`src/rtl/parking_gate_arbiter.sv`:
```
// +--------------------------------------------------------------------------+
// | Module      : parking_gate_arbiter                                        |
// | Description : Single-barrier gate shared by entry and exit lanes, with    |
// |               fair tie-breaking, timed open/close phases and occupancy   |
// |               pulses to the lot counter.                                 |
// | Revision    : 1.0 - initial release                                      |
// +--------------------------------------------------------------------------+
`default_nettype none

module parking_gate_arbiter #(
   parameter int CAPACITY       = 8,
   parameter int OPEN_CYCLES    = 3,
   parameter int CLOSE_CYCLES   = 3,
   parameter int TIMEOUT_CYCLES = 20
) (
   input  logic       clk,
   input  logic       reset,
   input  logic       entry_req,
   input  logic       exit_req,
   input  logic [3:0] car_count,
   input  logic       car_passed,
   output logic       gate_open,
   output logic       entry_grant,
   output logic       exit_grant,
   output logic       inc_pulse,
   output logic       dec_pulse,
   output logic       entry_denied,
   output logic       busy
);

   localparam logic [7:0] c_open_load  = 8'(OPEN_CYCLES - 1);
   localparam logic [7:0] c_pass_load  = 8'(TIMEOUT_CYCLES - 1);
   localparam logic [7:0] c_close_load = 8'(CLOSE_CYCLES - 1);

   typedef enum logic [1:0] {
      ST_IDLE    = 2'd0,
      ST_OPENING = 2'd1,
      ST_PASSING = 2'd2,
      ST_CLOSING = 2'd3
   } state_t;

   state_t     r_state, w_state_nxt;
   logic [7:0] r_timer, w_timer_nxt;
   logic       r_last_exit, w_last_exit_nxt;
   logic       r_entry_grant, w_entry_grant_nxt;
   logic       r_exit_grant, w_exit_grant_nxt;
   logic       w_inc_nxt, w_dec_nxt;
   logic       r_gate_open, r_inc_pulse, r_dec_pulse, r_entry_denied, r_busy;
   logic       w_room, w_entry_ok, w_exit_ok;

   // Counts above CAPACITY fall out of this compare as "full".
   assign w_room     = int'(car_count) < CAPACITY;
   assign w_entry_ok = entry_req && w_room;
   assign w_exit_ok  = exit_req && (car_count != 4'd0);

   always_comb begin
      w_state_nxt       = r_state;
      w_timer_nxt       = r_timer;
      w_last_exit_nxt   = r_last_exit;
      w_entry_grant_nxt = r_entry_grant;
      w_exit_grant_nxt  = r_exit_grant;
      w_inc_nxt         = 1'b0;
      w_dec_nxt         = 1'b0;
      case (r_state)
         ST_IDLE: begin
            w_timer_nxt       = 8'd0;
            w_entry_grant_nxt = 1'b0;
            w_exit_grant_nxt  = 1'b0;
            // On a tie the lane not served last wins.
            if (w_entry_ok && (!w_exit_ok || r_last_exit)) begin
               w_state_nxt       = ST_OPENING;
               w_timer_nxt       = c_open_load;
               w_entry_grant_nxt = 1'b1;
               w_last_exit_nxt   = 1'b0;
            end else if (w_exit_ok) begin
               w_state_nxt       = ST_OPENING;
               w_timer_nxt       = c_open_load;
               w_exit_grant_nxt  = 1'b1;
               w_last_exit_nxt   = 1'b1;
            end
         end
         ST_OPENING: begin
            if (r_timer == 8'd0) begin
               w_state_nxt = ST_PASSING;
               w_timer_nxt = c_pass_load;
            end else begin
               w_timer_nxt = r_timer - 8'd1;
            end
         end
         ST_PASSING: begin
            if (car_passed) begin
               w_state_nxt = ST_CLOSING;
               w_timer_nxt = c_close_load;
               w_inc_nxt   = r_entry_grant;
               w_dec_nxt   = r_exit_grant;
            end else if (r_timer == 8'd0) begin
               w_state_nxt = ST_CLOSING;
               w_timer_nxt = c_close_load;
            end else begin
               w_timer_nxt = r_timer - 8'd1;
            end
         end
         ST_CLOSING: begin
            if (r_timer == 8'd0) begin
               w_state_nxt       = ST_IDLE;
               w_timer_nxt       = 8'd0;
               w_entry_grant_nxt = 1'b0;
               w_exit_grant_nxt  = 1'b0;
            end else begin
               w_timer_nxt = r_timer - 8'd1;
            end
         end
         default: begin
            w_state_nxt       = ST_IDLE;
            w_timer_nxt       = 8'd0;
            w_entry_grant_nxt = 1'b0;
            w_exit_grant_nxt  = 1'b0;
         end
      endcase
   end

   // Outputs are registered from the next-state values so they align with the state.
   always_ff @(posedge clk) begin
      if (reset) begin
         r_state        <= ST_IDLE;
         r_timer        <= 8'd0;
         r_last_exit    <= 1'b1;
         r_entry_grant  <= 1'b0;
         r_exit_grant   <= 1'b0;
         r_gate_open    <= 1'b0;
         r_inc_pulse    <= 1'b0;
         r_dec_pulse    <= 1'b0;
         r_entry_denied <= 1'b0;
         r_busy         <= 1'b0;
      end else begin
         r_state        <= w_state_nxt;
         r_timer        <= w_timer_nxt;
         r_last_exit    <= w_last_exit_nxt;
         r_entry_grant  <= w_entry_grant_nxt;
         r_exit_grant   <= w_exit_grant_nxt;
         r_gate_open    <= (w_state_nxt == ST_PASSING);
         r_inc_pulse    <= w_inc_nxt;
         r_dec_pulse    <= w_dec_nxt;
         r_entry_denied <= entry_req && !w_room;
         r_busy         <= (w_state_nxt != ST_IDLE);
      end
   end

   assign gate_open    = r_gate_open;
   assign entry_grant  = r_entry_grant;
   assign exit_grant   = r_exit_grant;
   assign inc_pulse    = r_inc_pulse;
   assign dec_pulse    = r_dec_pulse;
   assign entry_denied = r_entry_denied;
   assign busy         = r_busy;

endmodule

`default_nettype wire

```
`config.mk`:
```
export PLATFORM = ihp-sg13g2
export DESIGN_NAME = parking_gate_arbiter
export DESIGN_NICKNAME = d
export VERILOG_FILES = /design/src/rtl/parking_gate_arbiter.sv
export SDC_FILE = /design/constraint.sdc
export NUM_CORES = 1
export LEC_CHECK = 0
export BUFFER_PORTS_ARGS = -buffer_cell sg13g2_buf_1
export CORE_AREA = 20 20 83 86
export CTS_CLUSTER_DIAMETER = 30
export DETAILED_ROUTE_END_ITERATION = 8
export DIE_AREA = 0 0 103 106
export GPL_TIMING_DRIVEN = 0
export PLACE_DENSITY_LB_ADDON = 0.25
export REMOVE_ABC_BUFFERS = 1
export SYNTH_ARGS = -nofsm -noshare
export SYNTH_HDL_FRONTEND = slang
export SYNTH_SLANG_ARGS = --single-unit
```
`constraint.sdc`:
```
create_clock -name clk -period 1.05 [get_ports clk]
set_input_delay 0.21 -clock clk [delete_from_list [all_inputs] [get_ports clk]]
set_output_delay 0.21 -clock clk [all_outputs]
set_load 0.05 [all_outputs]
```
==> results.rst, run 1 <==
.. list-table::
   :header-rows: 1

   * - Metric
     - Value
   * - Via density
     - 5.36
   * - Std-Cell Core Area
     - 3770 um2
   * - Worst rel slew slack
     - around nine tenths
   * - Worst Max-Slew Pin Slew
     - 0.224 ns
   * - Storage cell area
     - between 800 and 900 um2
   * - Master cell of the clock root buffer
     - buf_2
   * - Reg-to-reg critical path endpoint
     - r_timer[4]
   * - P_leak
     - 0.124 uW
   * - Final Setup Violations
     - 0
   * - Hold Path Depth
     - 3
   * - Post-CTS setup buffer count
     - 0
   * - CP Data Arrival Time
     - 1.02 ns
   * - Reg2reg setup slack
     - 0.11 ns
   * - Top-level port count
     - 16
   * - Layout overhead on the synthesized area
     - 16.4%
   * - All-layer global routing usage
     - roughly 3.6%
   * - Clock Sink Count
     - 18
   * - Post-synthesis cell type count
     - 26
   * - Endpoint with the worst hold slack
     - entry_denied
   * - ANT nets after route
     - 0
   * - Setup repair after global routing missed its margin
     - no
   * - End-of-flow core utilization
     - 50.5%
   * - Placement row count
     - 16
   * - Crit end category
     - flip-flop
   * - Status
     - completed
   * - Detailed Route WL
     - 2480 um
   * - Hold Path Class
     - in -> reg
   * - Standard cell area after detailed placement
     - 1840 um2
   * - Worst voltage drop across the vdd grid
     - 5.88 mV
   * - Share of layout cells above drive strength 1
     - 11.7%
   * - Category of the critical setup timing path
     - reg -> reg
   * - Number of global-route vias before repair
     - approximately 670
   * - Required time of the critical path
     - 1.13 ns
   * - Die Wd
     - 103 um
   * - R2r worst-path depth
     - 4
   * - Post-route DRC
     - 0
   * - Startpoint of the most critical register-to-register path
     - r_timer[0]
   * - Final weighted congestion in routability-driven placement
     - 0.468
   * - PortBufs
     - 15
   * - Area taken by multi-input logic gates
     - just under 700 um2
   * - Number of diodes
     - 0
   * - HPWL reported at the end of detailed placement
     - 2000 um
   * - Drt pass-1 iters
     - 4
   * - Maximum clock frequency
     - 1060 MHz
   * - Top FF cell, synth
     - dfrbpq_1
   * - Number of warnings printed during yosys synthesis
     - 1
   * - Post-place setup slack
     - 0.0475 ns
   * - Post-route clock skew
     - 0.00709 ns
   * - Tapcell Cnt
     - 0
   * - Worst Hold Slack
     - 0.179 ns
   * - Number of buffers added by the clock tree synthesis step
     - 5
   * - Filler Cells Inserted
     - 218
   * - Overall via count from detail_route
     - 686
   * - Pins over their fanout limit
     - 0
   * - Clock tree from TritonCTS
     - done
   * - Count of max-cap constraint violations
     - 0
   * - Final critical-path required period
     - 0.940 ns
   * - Initial DRC Count
     - 33
   * - Setup WS post-layout
     - 0.110 ns
   * - Worst-case clock buffer depth
     - 2
   * - Largest net degree at the start of global routing
     - 9
   * - Netlist area before placement
     - 1640 um2
   * - Mean instance size in the synthesized netlist
     - 18.4 um2
   * - TNS Setup
     - 0 ns
   * - Post-route cell area
     - 1910 um2
   * - Fin. Hold Viols
     - 0
   * - Worst setup SP type
     - flip-flop
   * - Net total in the final layout
     - approximately 140
   * - Cells after Synth
     - 89
   * - Number of flip-flops and latches in the synthesized netlist
     - 18
   * - Chip height
     - ~110 um
   * - Cts hold-fix bufs
     - 0
   * - H-Tree Depth
     - 2
   * - Insertion delay to the later sink of the worst-skew pair
     - 0.19 ns
   * - Post-cts sizing count
     - 0
   * - Sequential-to-total area share from yosys stat
     - 53.9%
   * - CP Max Fanout
     - 6
   * - Global-route wire length before repair
     - 4110 um
   * - Die Area
     - roughly 11000 um2
   * - Startpoint of the tightest hold check path
     - entry_req
   * - Final count of pins violating max slew
     - 0
   * - Power per Cell Area
     - 1160 nW/um2
   * - Worst-path clk slew
     - 0.06 ns
   * - Starting Density
     - between 40% and 50%
   * - GR Overflow Total
     - 0
   * - Part of the cycle the worst path needs
     - about nine tenths
   * - Initial antenna violation count
     - 0
   * - Wire per inst
     - 19.4 um
per-layer routing:
layer | wire length, um | up-vias | track usage (%)
Metal1 | - | 386 | -
Metal2 | 1400 | 286 | 9.93
Metal3 | 1010 | 14 | 5.30
Metal4 | 78 | 0 | 0
Metal5 | 0 | - | 0
logic make-up after synthesis:
family          count (synthesis)  synth area share, %
compound gates                 17                 10.6
xor+xnor                        2                 1.77
buf+inv                         7                 4.66
flops                          18                 53.9
mux                             1                 1.22
other cells                     1                0.443
simple gates                   43                 27.4
how the worst max path moves through the flow:
stage,depth (start not counted),start,to
after floorplan,4,r_timer[0],r_timer[4]
after global placement,5,car_passed,r_timer[2]
after detailed placement,5,r_state[1],r_timer[3]
after CTS,5,r_state[1],r_timer[3]
after global routing,4,r_timer[0],gate_open
final,4,r_timer[0],r_timer[4]
placed cells by master, fill, tap and decap left out, types with 4 or more instances in the layout:
cell type / n
dfrbpq_1: 18
tiehi: 18
buf_1: 18
a21oi_1: 10
nor2_1: 6
inv_1: 6
nor3_1: 6
nand2_1: 5
buf_2: 5
a21o_1: 4
metrics by stage:
stage | instances | power, uW
3_3_place_gp | 118 | 1910
4_1_cts | 128 | 2210
3_5_place_dp | 121 | 1950
5_1_grt | 128 | 2350
6_report | 128 | 2220
2_1_floorplan | 103 | 1790
flip-flops by register name, indices dropped and copies added (netlist names):
register	cells
r_last_exit	1
exit_grant	1
gate_open	1
r_state	2
entry_grant	1
r_timer	8
inc_pulse	1
busy	1
entry_denied	1
dec_pulse	1
layout make-up:
cell class                      instances  share of cell area [%]
Clock buffer                            5                    2.38
Clock inverter                          2                   0.571
Inverter                                4                    1.14
Multi-Input combinational cell         63                    35.9
Sequential cell                        18                    46.3
Tie cell                               18                    6.86
Timing Repair Buffer                   18                    6.86
cells in the mapped netlist, drive strengths merged, types with 2 or more instances:
library cell,instances,area [um2]
and2,4,36.3
a21oi,11,105
nand2b,4,36.3
and4,3,43.5
nor3,7,70.8
buf,3,54.4
inv,4,21.8
nor4,5,76.2
or3,3,39.9
nor2b,3,27.2
o21ai,2,18.1
xnor2,2,29.0
a21o,4,50.8
nand2,5,36.3
nor2,6,43.5
dfrbpq,18,882
power breakdown:
group	internal [uW]	switching [uW]	total (uW)
combinational	325	396	721
sequential	1140	88.2	1230
clock	101	160	261
critical path, stage by stage (launching register included):
cell and delay, ns:
dfrbpq_1 0.24, or4_2 0.31, a21oi_1 0.09, mux2_2 0.12, and2_1 0.08
Power figures use the tool's default switching activity.
==> inputs of run 2 (changes only) <==
Settings changed: MAX_ROUTING_LAYER set to Metal4, SLEW_MARGIN set to 20.
==> run 2 against run 1 <==
Effect of this change:
- global-route usage up 1.5 points
- register-to-register slack about the same
- critical path depth unchanged
- setup slack got worse by 0.0038 ns
- largest power group unchanged
- highest routed layer unchanged
- critical endpoint is now entry_grant
- first-iteration DRC count down 24%
- count of clock-buffer cells in the layout unchanged
==> results.rst, run 2 (synthesized netlist as in run 1, its figures left out) <==
.. list-table::
   :header-rows: 1

   * - Metric
     - Value
   * - Insertion delay to the later sink of the worst-skew pair
     - 0.19 ns (about the same)
   * - Placement row count
     - 16 (unchanged)
   * - Detailed Route WL
     - 2500 um (+1.0%)
   * - Chip height
     - 106 um (unchanged)
   * - Number of diodes
     - 0 (unchanged)
   * - Hold Path Class
     - in -> reg
   * - Post-route clock skew
     - 0.00808 ns (+0.000988 ns)
   * - Category of the critical setup timing path
     - reg -> reg
   * - Area taken by multi-input logic gates
     - 684 um2 (unchanged)
   * - Maximum clock frequency
     - 1060 MHz (-0.40%)
   * - Highest-count cells in the layout ignoring fill and taps
     - dfrbpq_1, tiehi, buf_1
   * - CP Max Fanout
     - 8 (+2)
   * - Number of global-route vias before repair
     - 676 (+0.75%)
   * - Drt pass-1 iters
     - 4 (unchanged)
   * - Die Area
     - 10900 um2 (unchanged)
   * - Tapcell Cnt
     - 0 (unchanged)
   * - All-layer global routing usage
     - 5.12% (+1.5 points)
   * - Pins over their fanout limit
     - 0 (unchanged)
   * - Post-route DRC
     - 0 (unchanged)
   * - Part of the cycle the worst path needs
     - 89.9% (+0.36 points)
   * - Layout overhead on the synthesized area
     - 16.4% (unchanged)
   * - Via density
     - 5.30 (-1.0%)
   * - Starting Density
     - 43.4% (unchanged)
   * - Final count of pins violating max slew
     - 0 (unchanged)
   * - Worst Hold Slack
     - 0.178 ns (-0.000594 ns)
   * - TNS Setup
     - 0 ns (unchanged)
   * - Required time of the critical path
     - 1.12 ns (about the same)
   * - Cts hold-fix bufs
     - 0 (unchanged)
   * - Net total in the final layout
     - 137 (unchanged)
   * - Final critical-path required period
     - 0.944 ns (+0.00377 ns)
   * - ANT nets after route
     - 0 (unchanged)
   * - Global-route wire length before repair
     - 4130 um (+0.51%)
   * - Worst-path clk slew
     - 0.06 ns (about the same)
   * - Largest register by flop count
     - r_timer
   * - Worst rel slew slack
     - 91.1% (unchanged)
   * - Worst voltage drop across the vdd grid
     - 5.92 mV (+0.61%)
   * - Reg2reg setup slack
     - 0.11 ns (about the same)
   * - Initial antenna violation count
     - 0 (unchanged)
   * - Cells traversed along the worst timing path
     - buf_1 -> nor2_1 -> nor3_1 -> a21o_1
   * - End-of-flow core utilization
     - 50.5% (unchanged)
   * - HPWL reported at the end of detailed placement
     - 2000 um (unchanged)
   * - Bufs and invs on worst path
     - 1 (+1)
   * - Power per Cell Area
     - 1160 nW/um2 (about the same)
   * - Largest net degree at the start of global routing
     - 9 (unchanged)
   * - Clock Sink Count
     - 18 (unchanged)
   * - Worst-case clock buffer depth
     - 2 (unchanged)
   * - P_leak
     - 0.124 uW (unchanged)
   * - Std-Cell Core Area
     - 3770 um2 (unchanged)
   * - Count of max-cap constraint violations
     - 0 (unchanged)
   * - CP Data Arrival Time
     - 1.02 ns (about the same)
   * - Post-place setup slack
     - 0.0475 ns (unchanged)
   * - Registers with the most flip-flops
     - r_timer: 8 flops, r_state: 2 flops
   * - Storage cell area
     - 882 um2 (unchanged)
   * - Clock tree from TritonCTS
     - done
   * - Die Wd
     - 103 um (unchanged)
   * - Post-route cell area
     - 1910 um2 (unchanged)
   * - Routing usage on Metal3
     - 5.30% (unchanged)
   * - Top-level port count
     - 16 (unchanged)
   * - Master cell of the clock root buffer
     - buf_2
   * - Crit end category
     - flip-flop
   * - Share of layout cells above drive strength 1
     - 11.7% (unchanged)
   * - Overall via count from detail_route
     - 679 (-1.0%)
   * - Worst setup SP type
     - flip-flop
   * - Setup WS post-layout
     - 0.106 ns (-0.00377 ns)
   * - Critical Path Max Stage Delay
     - 0.21 ns (-0.10 ns)
   * - Setup repair after global routing missed its margin
     - no
   * - PortBufs
     - 15 (unchanged)
   * - GR Overflow Total
     - 0 (unchanged)
   * - Cell family contributing the most delay on the critical path
     - simple AND/OR/NAND/NOR gates
   * - Global-route Metal4 utilization
     - 0% (unchanged)
   * - Initial DRC Count
     - 25 (-24%)
   * - Worst path slowest cell
     - nor3_1
   * - Status
     - completed
   * - Worst Max-Slew Pin Slew
     - 0.224 ns (unchanged)
   * - Filler Cells Inserted
     - 218 (unchanged)
   * - Final Setup Violations
     - 0 (unchanged)
   * - Standard cell area after detailed placement
     - 1840 um2 (unchanged)
   * - Number of buffers added by the clock tree synthesis step
     - 5 (unchanged)
   * - Flip-flop count of the largest register after layout
     - 8 (unchanged)
   * - Final weighted congestion in routability-driven placement
     - 0.574 (+23%)
   * - Global route hottest layer
     - Metal2
   * - H-Tree Depth
     - 2 (unchanged)
   * - Wire per inst
     - 19.6 um (+1.0%)
   * - GR Util Metal2
     - 9.98% (+0.046 points)
   * - Fin. Hold Viols
     - 0 (unchanged)
[run 2: cell counts in the layout (fill, tap and decap cells not counted)]
Identical to the previous run, type by type.
[run 2: what timing repair did]
action	in CTS	in global routing
setup buffers	0	0
resized for setup	0	3
endpoints found under the setup margin	0	5
[run 2: final cells by class]
type	count	area share, %
repair buffers	18	6.86
multi-input cells	63	35.9
clock inverters	2	0.571
inverters	4	1.14
tie cells	18	6.86
flip-flops and latches	18	46.3
clock buffers	5	2.38
[run 2: path summary, 6_finish.rpt]
path / startpoint / end / depth (start not counted)
max reg2reg: r_state[1] / entry_grant / 4
min reg2reg: r_timer[7] / r_timer[7] / 2
min: entry_req / entry_denied / 3
max: r_state[1] / entry_grant / 4
[run 2: worst reg2reg max path, stage delays in order, from the launching register on]
cell,delay [ns]
dfrbpq_1,0.20
buf_1,0.16
nor2_1,0.10
nor3_1,0.21
a21o_1,0.16
[run 2: through the flow]
step                total power (uW)  instances
finish                          2220        128
global route                    2350        128
CTS                             2210        128
detailed placement              1950        121
global placement                1910        118
floorplan                       1790        103
[run 2: layer usage]
metal   vias to the layer above  routed length (um)
Metal3                        6                1000
Metal2                      288                1480
Metal5                        -                   0
Metal1                      385                   -
Metal4                        0                  27
[run 2: power by group]
part	switching (uW)	total [uW]	internal [uW]
sequential	88.6	1230	1140
combinational	400	725	325
clock	159	259	101
==> inputs of run 3 (changes only) <==
Settings changed: CORE_AREA 20 20 83 86 to 20 20 85 88, DIE_AREA 0 0 103 106 to 0 0 105 108.
==> run 3 against run 2 <==
Effect of this change:
- clock skew down 0.0023 ns
- final cell count unchanged
- clock power down 6%
- sequential cell count unchanged
- routed wire length down 4.4%
- hold slack better by 0.00081 ns
- critical path depth unchanged
- critical path type unchanged
==> results.rst, run 3 (synthesized netlist as in run 1, its figures left out) <==
.. list-table::
   :header-rows: 1

   * - Metric
     - Value
   * - CP Max Fanout
     - 6 (-2)
   * - Status
     - completed
   * - Category of the critical setup timing path
     - reg -> reg
   * - Flip-flop count of the largest register after layout
     - 8 (unchanged)
   * - Total Metal3 wirelength after detailed routing
     - 905 um (-9.6%)
   * - Final Setup Violations
     - 0 (unchanged)
   * - Clock Sink Count
     - 18 (unchanged)
   * - Number of buffers added by the clock tree synthesis step
     - 5 (unchanged)
   * - Number of diodes
     - 0 (unchanged)
   * - Master cell of the clock root buffer
     - buf_2
   * - Worst Hold Slack
     - 0.179 ns (+0.000811 ns)
   * - Final weighted congestion in routability-driven placement
     - 0.553 (-3.6%)
   * - Chip height
     - 108 um (+1.9%)
   * - Largest register by flop count
     - r_timer
   * - Cells traversed along the worst timing path
     - or4_2 -> a21oi_1 -> mux2_2 -> and2_1
   * - Die Wd
     - 105 um (+1.9%)
   * - Pins over their fanout limit
     - 0 (unchanged)
   * - Part of the cycle the worst path needs
     - 89.2% (-0.63 points)
   * - Worst setup SP type
     - flip-flop
   * - Via density
     - 5.27 (-0.74%)
   * - Part of the power in the clock network
     - 11.2% (-0.5 points)
   * - Worst-path clk slew
     - 0.05 ns (about the same)
   * - Largest net degree at the start of global routing
     - 9 (unchanged)
   * - PortBufs
     - 15 (unchanged)
   * - Net total in the final layout
     - 137 (unchanged)
   * - Power per Cell Area
     - 1150 nW/um2 (-1.4%)
   * - Maximum clock frequency
     - 1070 MHz (+0.71%)
   * - Share of layout cells above drive strength 1
     - 10.9% (-0.78 points)
   * - Switching portion of total power
     - 28.4% (-0.75 points)
   * - Total length of routed Metal4 wires
     - 36 um (+33%)
   * - Critical Path Max Stage Delay
     - 0.31 ns (+0.10 ns)
   * - HPWL reported at the end of detailed placement
     - 1880 um (-5.8%)
   * - Insertion delay to the later sink of the worst-skew pair
     - 0.18 ns (about the same)
   * - Hold Path Class
     - in -> reg
   * - Drt pass-1 iters
     - 4 (unchanged)
   * - Top-level port count
     - 16 (unchanged)
   * - Post-route clock skew
     - 0.00574 ns (-0.00234 ns)
   * - TNS Setup
     - 0 ns (unchanged)
   * - ANT nets after route
     - 0 (unchanged)
   * - Post-route DRC
     - 0 (unchanged)
   * - Internal portion of total power
     - 1560 uW (-0.46%)
   * - Post-CTS setup buffer count
     - 0 (unchanged)
   * - Count of max-cap constraint violations
     - 0 (unchanged)
   * - Std-Cell Core Area
     - 4160 um2 (+10%)
   * - Initial antenna violation count
     - 0 (unchanged)
   * - Initial DRC Count
     - 31 (+24%)
   * - Placement row count
     - 17 (+1)
   * - Required time of the critical path
     - 1.12 ns (about the same)
   * - Final critical-path required period
     - 0.937 ns (-0.00664 ns)
   * - Net switching power figure
     - 621 uW (-4.0%)
   * - Worst rel slew slack
     - 91.2% (+0.15 points)
   * - Overall via count from detail_route
     - 674 (-0.74%)
   * - All-layer global routing usage
     - 4.51% (-0.60 points)
   * - Logic pwr share
     - 32.3% (-0.4 points)
   * - Clock tree from TritonCTS
     - done
   * - Registers with the most flip-flops
     - r_timer: 8 flops, r_state: 2 flops
   * - Sequential group share of total power
     - 56.6% (+1.0 points)
   * - Detailed Route WL
     - 2400 um (-4.4%)
   * - Number of global-route vias before repair
     - 716 (+5.9%)
   * - P_leak
     - 0.146 uW (+17%)
   * - Worst-case clock buffer depth
     - 2 (unchanged)
   * - Die Area
     - 11300 um2 (+3.9%)
   * - Crit end category
     - flip-flop
   * - Highest-count cells in the layout ignoring fill and taps
     - dfrbpq_1, tiehi, buf_1
   * - Tapcell Cnt
     - 0 (unchanged)
   * - GR Overflow Total
     - 0 (unchanged)
   * - Worst voltage drop across the vdd grid
     - 6.17 mV (+4.2%)
   * - H-Tree Depth
     - 2 (unchanged)
   * - Starting Density
     - 39.3% (-4.1 points)
   * - Wire per inst
     - 18.7 um (-4.4%)
   * - Global-route wire length before repair
     - 3990 um (-3.5%)
   * - Worst Max-Slew Pin Slew
     - 0.220 ns (-0.00385 ns)
   * - Layout overhead on the synthesized area
     - 16.3% (about the same)
   * - Fin. Hold Viols
     - 0 (unchanged)
   * - Worst path slowest cell
     - or4_2
   * - Setup repair after global routing missed its margin
     - no
   * - Final count of pins violating max slew
     - 0 (unchanged)
   * - CP Data Arrival Time
     - 1.01 ns (about the same)
   * - WL Metal2
     - 1450 um (-1.5%)
-- run 3: cell count changes in the layout (fill, tap and decap cells not counted) --
cell,before,now
and2_1,3,4
and2_2,1,0
-- run 3: worst paths after layout --
path,from,end,slack (ns),cells after the start
setup / recovery,r_timer[0],r_timer[4],0.11,4
hold / removal,entry_req,entry_denied,0.18,3
setup reg to reg,r_timer[0],r_timer[4],0.11,4
hold reg to reg,r_timer[7],r_timer[7],0.30,2
-- run 3: power by group through the flow --
stage	Clock, uW	Sequential (uW)	Combinational [uW]
floorplan	0	1320	473
global placement	0	1280	634
detailed placement	0	1250	694
CTS	252	1240	696
global route	280	1250	787
finish	244	1240	705
-- run 3: repair_timing --
action / CTS / global route
endpoints found under the hold margin: 0 / 0
setup endpoints to repair: 0 / 4
gates resized for setup: 0 / 2
hold buffers: 0 / 0
-- run 3: area by class of cell --
class | count | area (um2)
clock buffer | 5 | 45.4
clock inverter | 2 | 10.9
fill | 261 | 2260
inverter | 4 | 21.8
multi-input combinational | 63 | 682
sequential | 18 | 882
tie | 18 | 131
timing repair buffer | 18 | 131
-- run 3: critical path, delay by kind of cell, from the launching register on --
kind / cells / cell delay, ns
AND/OR/NAND/NOR: 2 / 0.39
flip-flops: 1 / 0.24
AO/OA/AOI/OAI: 1 / 0.08
multiplexers: 1 / 0.12
-- run 3: through the flow --
stage / util [%] / instances / total power, uW / worst slack (ns) / area, um2
after floorplan: - / 103 / 1790 / 0.184 / 1710
after global placement: 43.6 / 118 / 1910 / 0.110 / 1810
after detailed placement: 44.1 / 121 / 1940 / 0.0497 / 1840
after CTS: 45.4 / 128 / 2180 / 0.0347 / 1890
after global routing: 45.7 / 128 / 2320 / 0.0295 / 1900
final: 45.7 / 128 / 2180 / 0.113 / 1900
-- run 3: layer usage --
layer	part of all wire, %	GRT usage (%)	up-vias
Metal1	-	-	383
Metal5	0	-	-
Metal2	61	8.95	287
Metal3	38	4.57	4
Metal4	1.5	0	0
